===== src/rtl/pulpino_qsys_pkg.sv =====
// Shared definitions for the DE10-Nano bring-up test system: FSM state
// encoding, LEDR bit positions, boot/timer/IRQ constants and the helper
// that turns the period switches into a timer compare value.
package pulpino_qsys_pkg;

    typedef enum logic [1:0] {
        ST_BOOT  = 2'd0,
        ST_SETUP = 2'd1,
        ST_RUN   = 2'd2,
        ST_IRQ   = 2'd3
    } state_t;

    // Boot and setup sequence
    localparam logic [31:0] BOOT_ADDR    = 32'h0000_8000;
    localparam int          SETUP_CYCLES = 256;
    // pc value during the final setup fetch; SETUP exits on that cycle.
    localparam logic [31:0] SETUP_LAST_PC = BOOT_ADDR + 32'(4 * (SETUP_CYCLES - 1));

    // Interval timer
    localparam int TIMER_PERIOD = 256;
    localparam int PERIOD_SCALE = 16;
    localparam int PERIOD_SEL_W = 6;
    // Wide enough for 63 * 16 = 1008.
    localparam int COMPARE_W    = 10;

    // Interrupt handler
    localparam int                 IRQ_CYCLES = 4;
    localparam int                 IRQ_CNT_W  = $clog2(IRQ_CYCLES);
    localparam logic [IRQ_CNT_W-1:0] IRQ_LAST = IRQ_CNT_W'(IRQ_CYCLES - 1);

    // LEDR bit positions
    localparam int LED_SW_LSB      = 0;
    localparam int LED_SW_W        = 4;
    localparam int LED_SETUP_DONE  = 4;
    localparam int LED_IRQ_ACTIVE  = 5;
    localparam int LED_IRQ_CNT_LSB = 6;
    localparam int IRQ_COUNT_W     = 4;

    // A zero selection falls back to the default period.
    function automatic logic [COMPARE_W-1:0] calc_compare(input logic [PERIOD_SEL_W-1:0] sel);
        if (sel == '0) begin
            return COMPARE_W'(TIMER_PERIOD);
        end
        return COMPARE_W'(sel) * COMPARE_W'(PERIOD_SCALE);
    endfunction

endpackage


===== src/rtl/qsys_timer.sv =====
// Programmable interval timer.
// Ports:
//   i_clk        - board clock
//   i_rst        - synchronous active-high reset
//   i_load       - latch the compare value from i_period_sel
//   i_period_sel - period selection (0 = default period, else sel * scale)
//   i_count_en   - count while the system is running or servicing an IRQ
//   i_freeze_n   - low holds the counter at its current value
//   o_hit        - one-cycle pulse on the cycle the counter wraps
module qsys_timer
    import pulpino_qsys_pkg::*;
(
    input  logic                    i_clk,
    input  logic                    i_rst,
    input  logic                    i_load,
    input  logic [PERIOD_SEL_W-1:0] i_period_sel,
    input  logic                    i_count_en,
    input  logic                    i_freeze_n,
    output logic                    o_hit
);

    logic [COMPARE_W-1:0] r_count;
    logic [COMPARE_W-1:0] r_compare;
    logic                 w_advance;
    logic                 w_wrap;

    assign w_advance = i_count_en & i_freeze_n;
    assign w_wrap    = (r_count == r_compare - COMPARE_W'(1));
    // A frozen counter sitting on the wrap value does not hit.
    assign o_hit     = w_advance & w_wrap;

    // NOTE: state registers use non-blocking assignments so every flop
    // samples the pre-edge values regardless of statement order.
    always_ff @(posedge i_clk) begin
        if (i_rst) begin
            r_count   <= '0;
            r_compare <= COMPARE_W'(TIMER_PERIOD);
        end else begin
            if (i_load) begin
                r_compare <= calc_compare(i_period_sel);
            end
            if (w_advance) begin
                r_count <= w_wrap ? '0 : r_count + COMPARE_W'(1);
            end
        end
    end

endmodule


===== src/rtl/pulpino_qsys_test_sys.sv =====
// Board-level bring-up test system: boot/setup sequencer, interval timer
// with interrupt, software interrupt from KEY[2], and LED status mapping.
// Ports:
//   CLOCK_50 - 50 MHz board clock, rising edge
//   KEY[3:0] - push-buttons, active-low: [0] reset, [1] timer freeze,
//              [2] software interrupt (falling edge), [3] unused
//   SW[9:0]  - [3:0] mirrored to LEDs after setup, [9:4] timer period select
//   LEDR[9:0]- registered status: [3:0] switches, [4] setup_done,
//              [5] in IRQ, [9:6] irq_count
module pulpino_qsys_test_sys
    import pulpino_qsys_pkg::*;
(
    input  logic       CLOCK_50,
    input  logic [3:0] KEY,
    input  logic [9:0] SW,
    output logic [9:0] LEDR
);

    logic                   r_rst;
    state_t                 r_state;
    state_t                 w_state_nxt;
    logic [31:0]            r_pc;
    logic                   r_setup_done;
    logic                   r_irq_pending;
    logic [IRQ_COUNT_W-1:0] r_irq_count;
    logic [IRQ_CNT_W-1:0]   r_irq_cyc;
    logic [1:0]             r_key2_sync;
    logic                   r_key2_prev;
    logic [9:0]             r_ledr;

    logic w_setup_last;
    logic w_irq_last;
    logic w_sw_irq;
    logic w_timer_hit;
    logic w_setup_exit;
    logic w_service;
    logic w_timer_en;
    logic w_in_irq;
    logic w_unused_key3;

    assign w_unused_key3 = KEY[3];

    // NOTE: the reset button is registered once and then used as a plain
    // synchronous reset; r_rst itself has no reset since it is the source.
    always_ff @(posedge CLOCK_50) begin
        r_rst <= ~KEY[0];
    end

    assign w_setup_last = (r_pc == SETUP_LAST_PC);
    assign w_irq_last   = (r_irq_cyc == IRQ_LAST);
    assign w_sw_irq     = r_key2_prev & ~r_key2_sync[1];

    // State register
    always_ff @(posedge CLOCK_50) begin
        if (r_rst) begin
            r_state <= ST_BOOT;
        end else begin
            r_state <= w_state_nxt;
        end
    end

    // Next-state logic
    // NOTE: every always_comb output gets a default first, so no path
    // through the case can leave it unassigned and infer a latch.
    always_comb begin
        w_state_nxt = r_state;
        case (r_state)
            ST_BOOT:  w_state_nxt = ST_SETUP;
            ST_SETUP: if (w_setup_last)  w_state_nxt = ST_RUN;
            ST_RUN:   if (r_irq_pending) w_state_nxt = ST_IRQ;
            ST_IRQ:   if (w_irq_last)    w_state_nxt = ST_RUN;
            default:  w_state_nxt = ST_BOOT;
        endcase
    end

    // FSM outputs
    always_comb begin
        w_setup_exit = 1'b0;
        w_service    = 1'b0;
        w_timer_en   = 1'b0;
        w_in_irq     = 1'b0;
        case (r_state)
            ST_SETUP: w_setup_exit = w_setup_last;
            ST_RUN: begin
                w_timer_en = 1'b1;
                w_service  = r_irq_pending;
            end
            ST_IRQ: begin
                w_timer_en = 1'b1;
                w_in_irq   = 1'b1;
            end
            default: ;
        endcase
    end

    qsys_timer u_timer (
        .i_clk        (CLOCK_50),
        .i_rst        (r_rst),
        .i_load       (w_setup_exit),
        .i_period_sel (SW[9:4]),
        .i_count_en   (w_timer_en),
        .i_freeze_n   (KEY[1]),
        .o_hit        (w_timer_hit)
    );

    always_ff @(posedge CLOCK_50) begin
        if (r_rst) begin
            r_pc          <= BOOT_ADDR;
            r_setup_done  <= 1'b0;
            r_irq_pending <= 1'b0;
            r_irq_count   <= '0;
            r_irq_cyc     <= '0;
            // Idle-high so leaving reset with KEY[2] released is not an edge.
            r_key2_sync   <= 2'b11;
            r_key2_prev   <= 1'b1;
        end else begin
            r_key2_sync <= {r_key2_sync[0], KEY[2]};
            r_key2_prev <= r_key2_sync[1];

            if (r_state == ST_SETUP) begin
                r_pc <= r_pc + 32'd4;
            end
            if (w_setup_exit) begin
                r_setup_done <= 1'b1;
            end

            // A single pending bit: coincident or repeated events collapse
            // into one interrupt. A new event wins over the service clear.
            if (w_timer_hit || w_sw_irq) begin
                r_irq_pending <= 1'b1;
            end else if (w_service) begin
                r_irq_pending <= 1'b0;
            end

            if (w_service) begin
                r_irq_count <= r_irq_count + IRQ_COUNT_W'(1);
            end

            r_irq_cyc <= w_in_irq ? r_irq_cyc + IRQ_CNT_W'(1) : '0;
        end
    end

    // LED register: reflects the state one cycle after it changes.
    always_ff @(posedge CLOCK_50) begin
        if (r_rst) begin
            r_ledr <= '0;
        end else begin
            r_ledr[LED_SW_LSB +: LED_SW_W]          <= r_setup_done ? SW[3:0] : '0;
            r_ledr[LED_SETUP_DONE]                  <= r_setup_done;
            r_ledr[LED_IRQ_ACTIVE]                  <= (r_state == ST_IRQ);
            r_ledr[LED_IRQ_CNT_LSB +: IRQ_COUNT_W]  <= r_irq_count;
        end
    end

    assign LEDR = r_ledr;

endmodule


===== config.mk =====
export PLATFORM = asap7
export DESIGN_NAME = pulpino_qsys_test_sys
export DESIGN_NICKNAME = d
export VERILOG_FILES = /design/src/rtl/pulpino_qsys_pkg.sv /design/src/rtl/qsys_timer.sv /design/src/rtl/pulpino_qsys_test_sys.sv
export SDC_FILE = /design/constraint.sdc
export NUM_CORES = 1
export LEC_CHECK = 0
export BUFFER_PORTS_ARGS = -buffer_cell BUFx4_ASAP7_75t_R
export CORE_ASPECT_RATIO = 2
export CORE_MARGIN = 3
export CORE_UTILIZATION = 40
export CORNER = TC
export DETAILED_ROUTE_END_ITERATION = 6
export PLACE_DENSITY = 0.58
export SLEW_MARGIN = 30
export SYNTH_ARGS = -nofsm -noshare
export SYNTH_HDL_FRONTEND = slang
export SYNTH_SLANG_ARGS = --single-unit

===== constraint.sdc =====
# times in ps, capacitances in fF
create_clock -name CLOCK_50 -period 664 [get_ports CLOCK_50]
set_input_delay 66.4 -clock CLOCK_50 [delete_from_list [all_inputs] [get_ports CLOCK_50]]
set_output_delay 66.4 -clock CLOCK_50 [all_outputs]
set_load 1 [all_outputs]

==> results.md, run 1 <==
Run status:
- The flow ran to the end, and the final reports show no timing, DRC or antenna violations.

Global route:
- The pin count of the biggest net entering global routing is 29.
- Global routing finished with a remaining overflow of 0.
- The via count of the first global-routing pass is around 2700.
- The global-route wire length before repair is 1220 µm.
- The total track usage is between 3 and 4%.

Yosys:
- The number of distinct library cell variants in the gate-level netlist after synthesis is 29.
- The share of async-settable or async-resettable flops after synthesis is 0%.
- The synthesized design devotes to its leading area cell type 44.9% of total area.
- The most common cell in the netlist is DFFHQNx1_ASAP7_75t_R.
- For this run, the number of Yosys warnings is 1.
- Among all flip-flop cells after synthesis, the most frequent one is DFFHQNx1_ASAP7_75t_R.
- The mean instance size in the synthesized netlist is about 0.14 µm².
- The largest total area in the synthesized netlist belongs to DFFHQNx1_ASAP7_75t_R.
- The sequential area share after synthesis is ~45%.
- After synthesis the netlist holds a flip-flop and latch count of 70.
- The commonest cells after synthesis are DFFHQNx1_ASAP7_75t_R, AND3x1_ASAP7_75t_R, NAND2x1_ASAP7_75t_R.
- Counting every net in the synthesized netlist gives roughly 340.
- The synthesized netlist cell count is between 300 and 400.
- The synthesized netlist occupies a cell area of around 46 µm².
- After synthesis, the cell types taking the most area are DFFHQNx1_ASAP7_75t_R, XOR2x2_ASAP7_75t_R, AND3x1_ASAP7_75t_R, NAND2x1_ASAP7_75t_R, AND2x2_ASAP7_75t_R.

Worst setup path:
- For the worst setup path, the data arrival time is 380 ps.
- The required arrival time at the worst endpoint is about 720 ps.
- For this run, the slowest stage of the critical path takes ~87 ps.
- The critical path goes through INVx2, OR4x1, OR5x1, XOR2x2, AND2x2.
- The maximum fanout along the worst path is 13.
- The critical path is of the reg -> reg type.
- STA classifies the critical path startpoint as a register.
- The standard cell with the maximum stage delay on the critical path is DFFHQNx1_ASAP7_75t_R.
- STA classifies the critical path endpoint as a register.

Die:
- The region available for standard cell placement spans 109 µm².
- The die boundary width is roughly 14 µm.
- The floorplan step defined a die boundary enclosing 285 µm².
- The initial utilization of the core area, before any placement, comes to 41.6%.
- The top-level port count is 25.
- The overall die height is roughly 21 µm.
- The number of rows in the core area is 54.

STA:
- Setup repair after global routing left no endpoint under its margin.
- The worst path meets setup with around 340 ps of slack.
- The final worst-path cycle share is between 40% and 50%.
- The worst clock skew is 3.84 ps.
- Derived from the worst setup path, the maximum achievable clock frequency is just over 3 GHz.
- The final period demand of the worst path is roughly 330 ps.
- The number of hold violations in the final report is 0.
- The setup total negative slack is 0 ps.
- The worst pin sits at a relative slew slack of 44.4%.
- Setup violations remaining at the end of the flow were counted as 0.
- The transition time at the pin with the least slew margin is between 150 and 200 ps.
- The final-report max-slew violation count was 0.

Clock tree:
- For this design, the CTS-stage hold fixing added 0 buffers.
- In this run the clock root is driven by a BUFx4_ASAP7_75t_R.
- The clock edge transition at the registers on the reported setup and hold paths is approximately 24 ps.
- In this run, post-CTS repair resized a total of 0 instances.
- The maximum number of buffers from clock root to sink is 2.
- Clock tree synthesis inserted a total of 9 buffers.
- The clock latency reported for the late side of the worst-skew pair is roughly 64 ps.
- TritonCTS built the clock tree.
- Once the clock tree was built, the setup fixing pass inserted 0 buffers.
- The TritonCTS sink count is 70.
- The H-tree was split into 3 levels.

Route:
- The detailed router placed about 2700 vias in this run.
- The count of TritonRoute iterations in the first routing pass is 2.
- The residual antenna-violating net count after detailed routing is 0.
- After detailed routing, the total wire length is 738 µm.
- The M4 routed wirelength is 52 µm.
- For this block, wires on M2 add up to between 200 and 300 µm.
- The routed wire length per instance is approximately 1.6 µm.
- The number of DRC markers in iteration 0 is 91.
- After detailed routing, the number of remaining DRC violations is 0.
- The highest metal layer carrying signal wires in the routed design is M5.
- The average via count per standard cell is between 5 and 6.
- After detailed routing, the M3 layer carries 374 µm of wire.

Layout:
- Once layout is done, the placed cells without fillers occupy between 50 and 60 µm².
- The post-synthesis to final-layout area growth is 13.6%.
- The proportion of layout cells with a drive suffix above 1 is between 30% and 40%.
- The filler cell count is around 590.
- The net count of the finished layout is around 360.
- The number of diodes added for antenna fixing is 0.

Power and ir drop:
- The highest ir drop seen on vdd is 1.04 mV.
- Power spread over the standard cell area amounts to about 4300 mW/mm².
- Summing internal, switching and leakage power gives ~0.22 mW.
- Summed over all cells, the static leakage comes to 48.2 nW.

Placed design:
- Timing analysis after detailed placement gives a worst setup slack of ~340 ps.
- The weighted congestion reported at the end of routability-driven placement is 0.514.
- The number of input and output port buffers inserted is 23.
- The HPWL after detailed placement is ~540 µm.
- Summing all placed instances gives a cell area of 49.7 µm².

Min path:
- The path type of the worst min-delay path is in -> reg.

Job:
- Across the run, the number of max-cap violations was 0.
## placed cells by master, fill, tap and decap left out, drive strengths merged
master and n:
AND2 24, AND3 30, AND4 5, AND5 1
AO21 3, AO31 1, AOI21 4, BUF 34
CKINVDC 1, DFFHQN 70, INV 27, NAND2 27
NAND3 2, NOR2 5, OA21 1, OA211 7
OA31 1, OAI21 8, OR2 10, OR3 23
OR4 20, OR5 15, XNOR2 5, XOR2 23
## worst paths after layout
check	cells past startpoint	start	slack, ps	endpoint
max	5	r_state[1]$_SDFFE_PP0P_	336	r_pc[26]$_SDFFE_PP0P_
min reg2reg	1	r_key2_sync[0]$_SDFF_PP1_	42	r_key2_sync[1]$_SDFF_PP1_
max reg2reg	5	r_state[1]$_SDFFE_PP0P_	336	r_pc[26]$_SDFFE_PP0P_
min	2	KEY[0]	12	r_rst$_DFF_P_
## per-layer routing
layer,GRT usage (%),up-vias
M5,1.41,0
M6,0,0
M2,6.10,1461
M4,1.65,19
M1,-,1159
M3,6.85,64
M7,0,-
## through the flow
stage | cells | hold WS [ps] | utilization, %
after detailed placement | 439 | 46.3 | 45.4
after CTS | 455 | 10.9 | 47.2
after global placement | 439 | 45.1 | 45.4
final | 455 | 12.4 | 47.2
after global routing | 455 | 9.46 | 47.2
after floorplan | 321 | 43.7 | -
## registers in the layout (all words and copies together), names as in the netlist
| name | count |
|---|---|
| LEDR | 10 |
| r_irq_count | 4 |
| r_irq_cyc | 2 |
| r_irq_pending | 1 |
| r_key2_prev | 1 |
| r_key2_sync | 2 |
| r_pc | 30 |
| r_rst | 1 |
| r_setup_done | 1 |
| r_state | 2 |
| u_timer.r_compare | 6 |
| u_timer.r_count | 10 |
## cell type report
type | instances | area [µm²] | area share, %
clock buffer | 10 | 1.12 | 2.17
tap | 108 | 3.15 | 6.09
inverter | 22 | 0.977 | 1.89
multi-input combinational | 215 | 22.7 | 44.0
timing repair buffer | 24 | 2.43 | 4.71
sequential | 70 | 20.4 | 39.5
clock inverter | 6 | 0.846 | 1.64
## report_power, final
part | switching [mW] | total, mW | internal, mW
logic | 0.00250 | 0.00576 | 0.00323
registers | 0.00161 | 0.126 | 0.125
clock network | 0.0518 | 0.0884 | 0.0366
total | 0.0559 | 0.220 | 0.164
## critical path, delay by kind of cell (launching register included)
family | cells | cell delay [ps]
xor gates and xnor gates | 1 | 36
buffers and inverters | 1 | 37
and+or+nand+nor | 3 | 152
DFF | 1 | 87
## cell families after synthesis
family                    synth area share (%)
xor gates and xnor gates                  9.87
and+or+nand+nor                           33.4
buffers and inverters                     5.19
DFF                                       44.9
AOI/OAI and AO/OA                         6.66
(Power assumes the default switching activity.)
==> run 2: changes to the inputs <==
--- a/config.mk
+++ b/config.mk
@@ -5,13 +5,14 @@
 export SDC_FILE = /design/constraint.sdc
 export NUM_CORES = 1
 export LEC_CHECK = 0
+export ABC_AREA = 1
 export BUFFER_PORTS_ARGS = -buffer_cell BUFx4_ASAP7_75t_R
 export CORE_ASPECT_RATIO = 2
 export CORE_MARGIN = 3
 export CORE_UTILIZATION = 40
 export CORNER = TC
 export DETAILED_ROUTE_END_ITERATION = 6
-export PLACE_DENSITY = 0.58
+export PLACE_DENSITY = 0.57
 export SLEW_MARGIN = 30
 export SYNTH_ARGS = -nofsm -noshare
 export SYNTH_HDL_FRONTEND = slang
==> constraint.sdc (replaced) <==
# times in ps, capacitances in fF
create_clock -name CLOCK_50 -period 320 [get_ports CLOCK_50]
set_input_delay 32 -clock CLOCK_50 [delete_from_list [all_inputs] [get_ports CLOCK_50]]
set_output_delay 32 -clock CLOCK_50 [all_outputs]
set_load 1 [all_outputs]
==> run 2 against run 1 <==
Clock-buffer cell count stayed put. Fmax increased by 9.9%. Global-route usage is 0.75 points higher. Highest routed layer unchanged. Wire length increased by 42%.
==> results.md, run 2 <==
STA:
- The final critical path takes up 93.2% of the cycle.
- The final-report max-slew violation count is 0.
- The count of final setup violators is 0.
- Across all hold checks on the routed design, the worst slack comes to roughly 6.6 ps.
- For the pin with the worst max-slew slack, the measured transition is 108 ps.
- The setup total negative slack is 0 ps.
- The headroom to the max-slew limit is roughly 66%.
- The number of hold violations in the final report is 0.
- The worst path needs 298 ps of the cycle, external delays included.
- The worst clock skew is around 4.6 ps.
- Based on the critical path, the design can be clocked at up to ~3.4 GHz.
- Setup repair after global routing left no endpoint under its margin.

Power and ir drop:
- For this design the static power due to leakage is around 59 nW.
- The overall power of the completed layout is between 0.5 and 0.6 mW.
- The switching power as a share of total power is 29.6%.
- Sequential cells burn 49.4% of the power.
- Summed over all nets, the switching power comes to between 0.15 and 0.2 mW.
- The clock power share is 40.1%.
- The share of total power dissipated in combinational logic is 10.5%.
- The power per cell area is about 8300 mW/mm².
- IR analysis of the VDD net gives a maximum drop of 2.91 mV.
- The design internal power is ~0.38 mW.

Worst setup path:
- In this run the register-to-register setup slack is about 22 ps.
- The largest single stage delay on the critical path is ~66 ps.
- Traced cell by cell, the critical path runs through NOR2x1, NAND2x1, NOR2x1, AND2x2, AND2x2, XOR2x2, NAND2x1, AOI21x1.
- The maximum fanout along the worst path is 6.
- The standard cell with the maximum stage delay on the critical path is DFFHQNx1_ASAP7_75t_R.
- The required arrival time at the worst endpoint is approximately 370 ps.
- The category of the critical setup timing path is reg -> reg.
- The critical path contains buffers and inverters numbering 0 combined.
- In this design, the largest share of critical-path delay is due to simple AND/OR/NAND/NOR gates.
- The endpoint class of the critical path is a register.
- Data on the critical path arrives at its endpoint at ~350 ps.
- The startpoint type of the worst setup path is a register.

Route:
- After detailed routing, the number of vias per cell comes to 5.76.
- The final wirelength is 1050 µm.
- The detail route stage leaves a number of antenna-violating nets equal to 0.
- The routed wire length per instance is around 1.7 µm.
- The first routing iteration left 51 violations.
- Summing over every cut layer, the via total after detailed routing is between 3000 and 4000.
- The M4 routed wirelength is 36 µm.
- For this block, wires on M2 add up to 324 µm.
- Before antenna repair, the detailed router went through 4 iterations.
- The number of remaining DRC errors is 0.
- The M3 routed wirelength is approximately 650 µm.

Clock tree:
- In this run the clock root is driven by a BUFx4_ASAP7_75t_R.
- The clock tree synthesis step divided the H-tree into 3 levels.
- The longest clock path from root to sink contains 2 buffers.
- The tree built by TritonCTS fans out to 70 sinks.
- Clock-pin slew was measured on the worst setup and hold paths at ~28 ps.
- The CTS buffer count is 9.
- TritonCTS built the clock tree.
- The clock latency reported for the late side of the worst-skew pair is 66 ps.

Yosys:
- The area fraction of the dominant cell type after synthesis is between 30 and 40%.
- For this run, the leading register cell type out of synthesis is DFFHQNx1_ASAP7_75t_R.
- The sequential area share after synthesis is approximately 36%.
- Synthesis instantiated 30 different standard cells from the library.
- The most common cell in the netlist is DFFHQNx1_ASAP7_75t_R.
- For this run, the number of Yosys warnings is 1.
- The largest area contributor in the synthesized netlist is DFFHQNx1_ASAP7_75t_R.
- Synthesis inferred 70 register bits.
- The cell count after synthesis came out at around 450.
- For this run, asynchronously set or reset flops after synthesis account for 0%.
- The mean instance size in the synthesized netlist is 0.124 µm².
- By area the synthesized netlist is led by DFFHQNx1_ASAP7_75t_R, NOR2x1_ASAP7_75t_R, AND3x1_ASAP7_75t_R, NAND2x1_ASAP7_75t_R, AOI21x1_ASAP7_75t_R.
- After synthesis, the most frequently instantiated cells are DFFHQNx1_ASAP7_75t_R, INVx1_ASAP7_75t_R, NOR2x1_ASAP7_75t_R.
- The post-synthesis instance area is ~56 µm².
- Synthesis produced a netlist with a net count of around 470.

Layout:
- The proportion of layout cells with a drive suffix above 1 is between 20% and 30%.
- The post-synthesis to final-layout area growth is 16.8%.
- The register bank with the most flops is r_pc.
- The repair_antennas step left the layout with diodes totalling 0.
- The library cells used most frequently in the layout, excluding fill and tap cells, are DFFHQNx1_ASAP7_75t_R, INVx1_ASAP7_75t_R, NOR2x1_ASAP7_75t_R, NAND2x1_ASAP7_75t_R, AND3x1_ASAP7_75t_R.
- The library cell used most frequently in the layout, excluding fill and tap cells, is DFFHQNx1_ASAP7_75t_R.
- The net count of the finished layout is between 500 and 600.
- The filler cells instantiated in the layout total about 770.
- In the final layout, flip-flops and latches occupy 20.4 µm².
- The finished layout cell area is roughly 65 µm².
- The multi-input gate area in the final layout is 31.7 µm².
- The number of flip-flops in the largest register is 30.

Run status:
- The flow ran to the end, and the final reports show no timing, DRC or antenna violations.

Die:
- The floorplan step defined a die boundary enclosing roughly 330 µm².
- Measured along the y axis, the die boundary spans about 23 µm.
- During I/O placement, the number of pins put on the boundary was 25.
- The initial core utilization is roughly two fifths.
- After floorplanning, the core was divided into around 60 placement rows.
- From left edge to right edge, the die measures 14.4 µm.
- The total area inside the core boundary comes to ~140 µm².

Placed design:
- Summed over all nets, the half-perimeter wirelength after detailed placement is around 850 µm.
- Routability-driven placement finished with a final weighted congestion of between 0.5 and 0.6.
- In this run the tool buffered the top-level ports with 23 buffer cells.
- After detailed placement, the total cell area comes to 61.8 µm².

Global route:
- Entering global routing, the biggest net connects 36 pins.
- Global routing used 4.04% of the available tracks across all layers.
- The first global-routing pass estimated 1700 µm of wire.
- The aggregate global routing overflow is 0.
- The via count of the first global-routing pass is about 3700.

Min path:
- The path type of the worst min-delay path is in -> reg.

Job:
- The max-capacitance violation count is 0.
[run 2: cell count changes in the layout (fill, tap and decap cells not counted), moves of 17 or more]
cell,before,now
INVx1_ASAP7_75t_R,21,67
OR3x1_ASAP7_75t_R,23,4
BUFx2_ASAP7_75t_R,0,17
AOI21x1_ASAP7_75t_R,4,29
NOR2x1_ASAP7_75t_R,5,54
AO21x1_ASAP7_75t_R,3,22
[run 2: worst reg2reg max path: stages, from the launching register on]
cell and delay (ps):
DFFHQNx1_ASAP7_75t_R 66, NOR2x1_ASAP7_75t_R 27, NAND2x1_ASAP7_75t_R 32, NOR2x1_ASAP7_75t_R 34, AND2x2_ASAP7_75t_R 36, AND2x2_ASAP7_75t_R 30, XOR2x2_ASAP7_75t_R 36, NAND2x1_ASAP7_75t_R 9
AOI21x1_ASAP7_75t_R 13
[run 2: final timing paths]
path              cells after the start                 startpoint                endpoint
setup / recovery                      8       r_pc[5]$_SDFFE_PP0P_   r_pc[21]$_SDFFE_PP0P_
hold reg to reg                       1  r_key2_sync[1]$_SDFF_PP1_  r_key2_prev$_SDFF_PP1_
hold / removal                        4                     KEY[0]           r_rst$_DFF_P_
setup reg to reg                      8       r_pc[5]$_SDFFE_PP0P_   r_pc[21]$_SDFFE_PP0P_
[run 2: timing repair]
action,CTS,global route
hold endpoints to repair,12,4
resized for setup,0,0
hold buffers,13,4
setup buffers,0,0
[run 2: area by class of cell]
type                    count  area share (%)
well taps                 122            5.44
clock buffers              10            2.07
flip-flops and latches     70            31.2
clock inverters             6            1.56
multi-input cells         302            48.4
inverters                  68            4.59
repair buffers             48            6.73
[run 2: metal layers]
metal  up-vias  GRT usage (%)  part of all wire, %
M7           -              0                    0
M6           0              0                    0
M5           0           1.39                  3.3
M4          31           1.24                  3.4
M3          69           10.5                   62
M2        1951           6.12                   31
M1        1557              -                    -
[run 2: cell families after synthesis]
logic type,after synthesis,share of synthesized area (%)
simple gates,201,35.3
xor+xnor,18,5.15
buf+inv,80,7.03
compound gates,83,16.1
flops,70,36.4
[run 2: power groups by stage]
stage	clock network (mW)	registers (mW)	logic, mW
final	0.219	0.269	0.0575
after global routing	0.231	0.270	0.0612
after CTS	0.222	0.269	0.0577
after detailed placement	0	0.281	0.0548
after global placement	0	0.281	0.0547
after floorplan	0	0.281	0.0430
[run 2: stage by stage]
| stage | instances | utilization, % | setup slack [ps] |
|---|---|---|---|
| after detailed placement | 593 | 45.1 | 24.9 |
| after global placement | 593 | 45.1 | 26.6 |
| final | 626 | 47.8 | 21.7 |
| after global routing | 626 | 47.8 | 9.53 |
| after CTS | 622 | 47.6 | 21.4 |
| after floorplan | 452 | - | 28.0 |
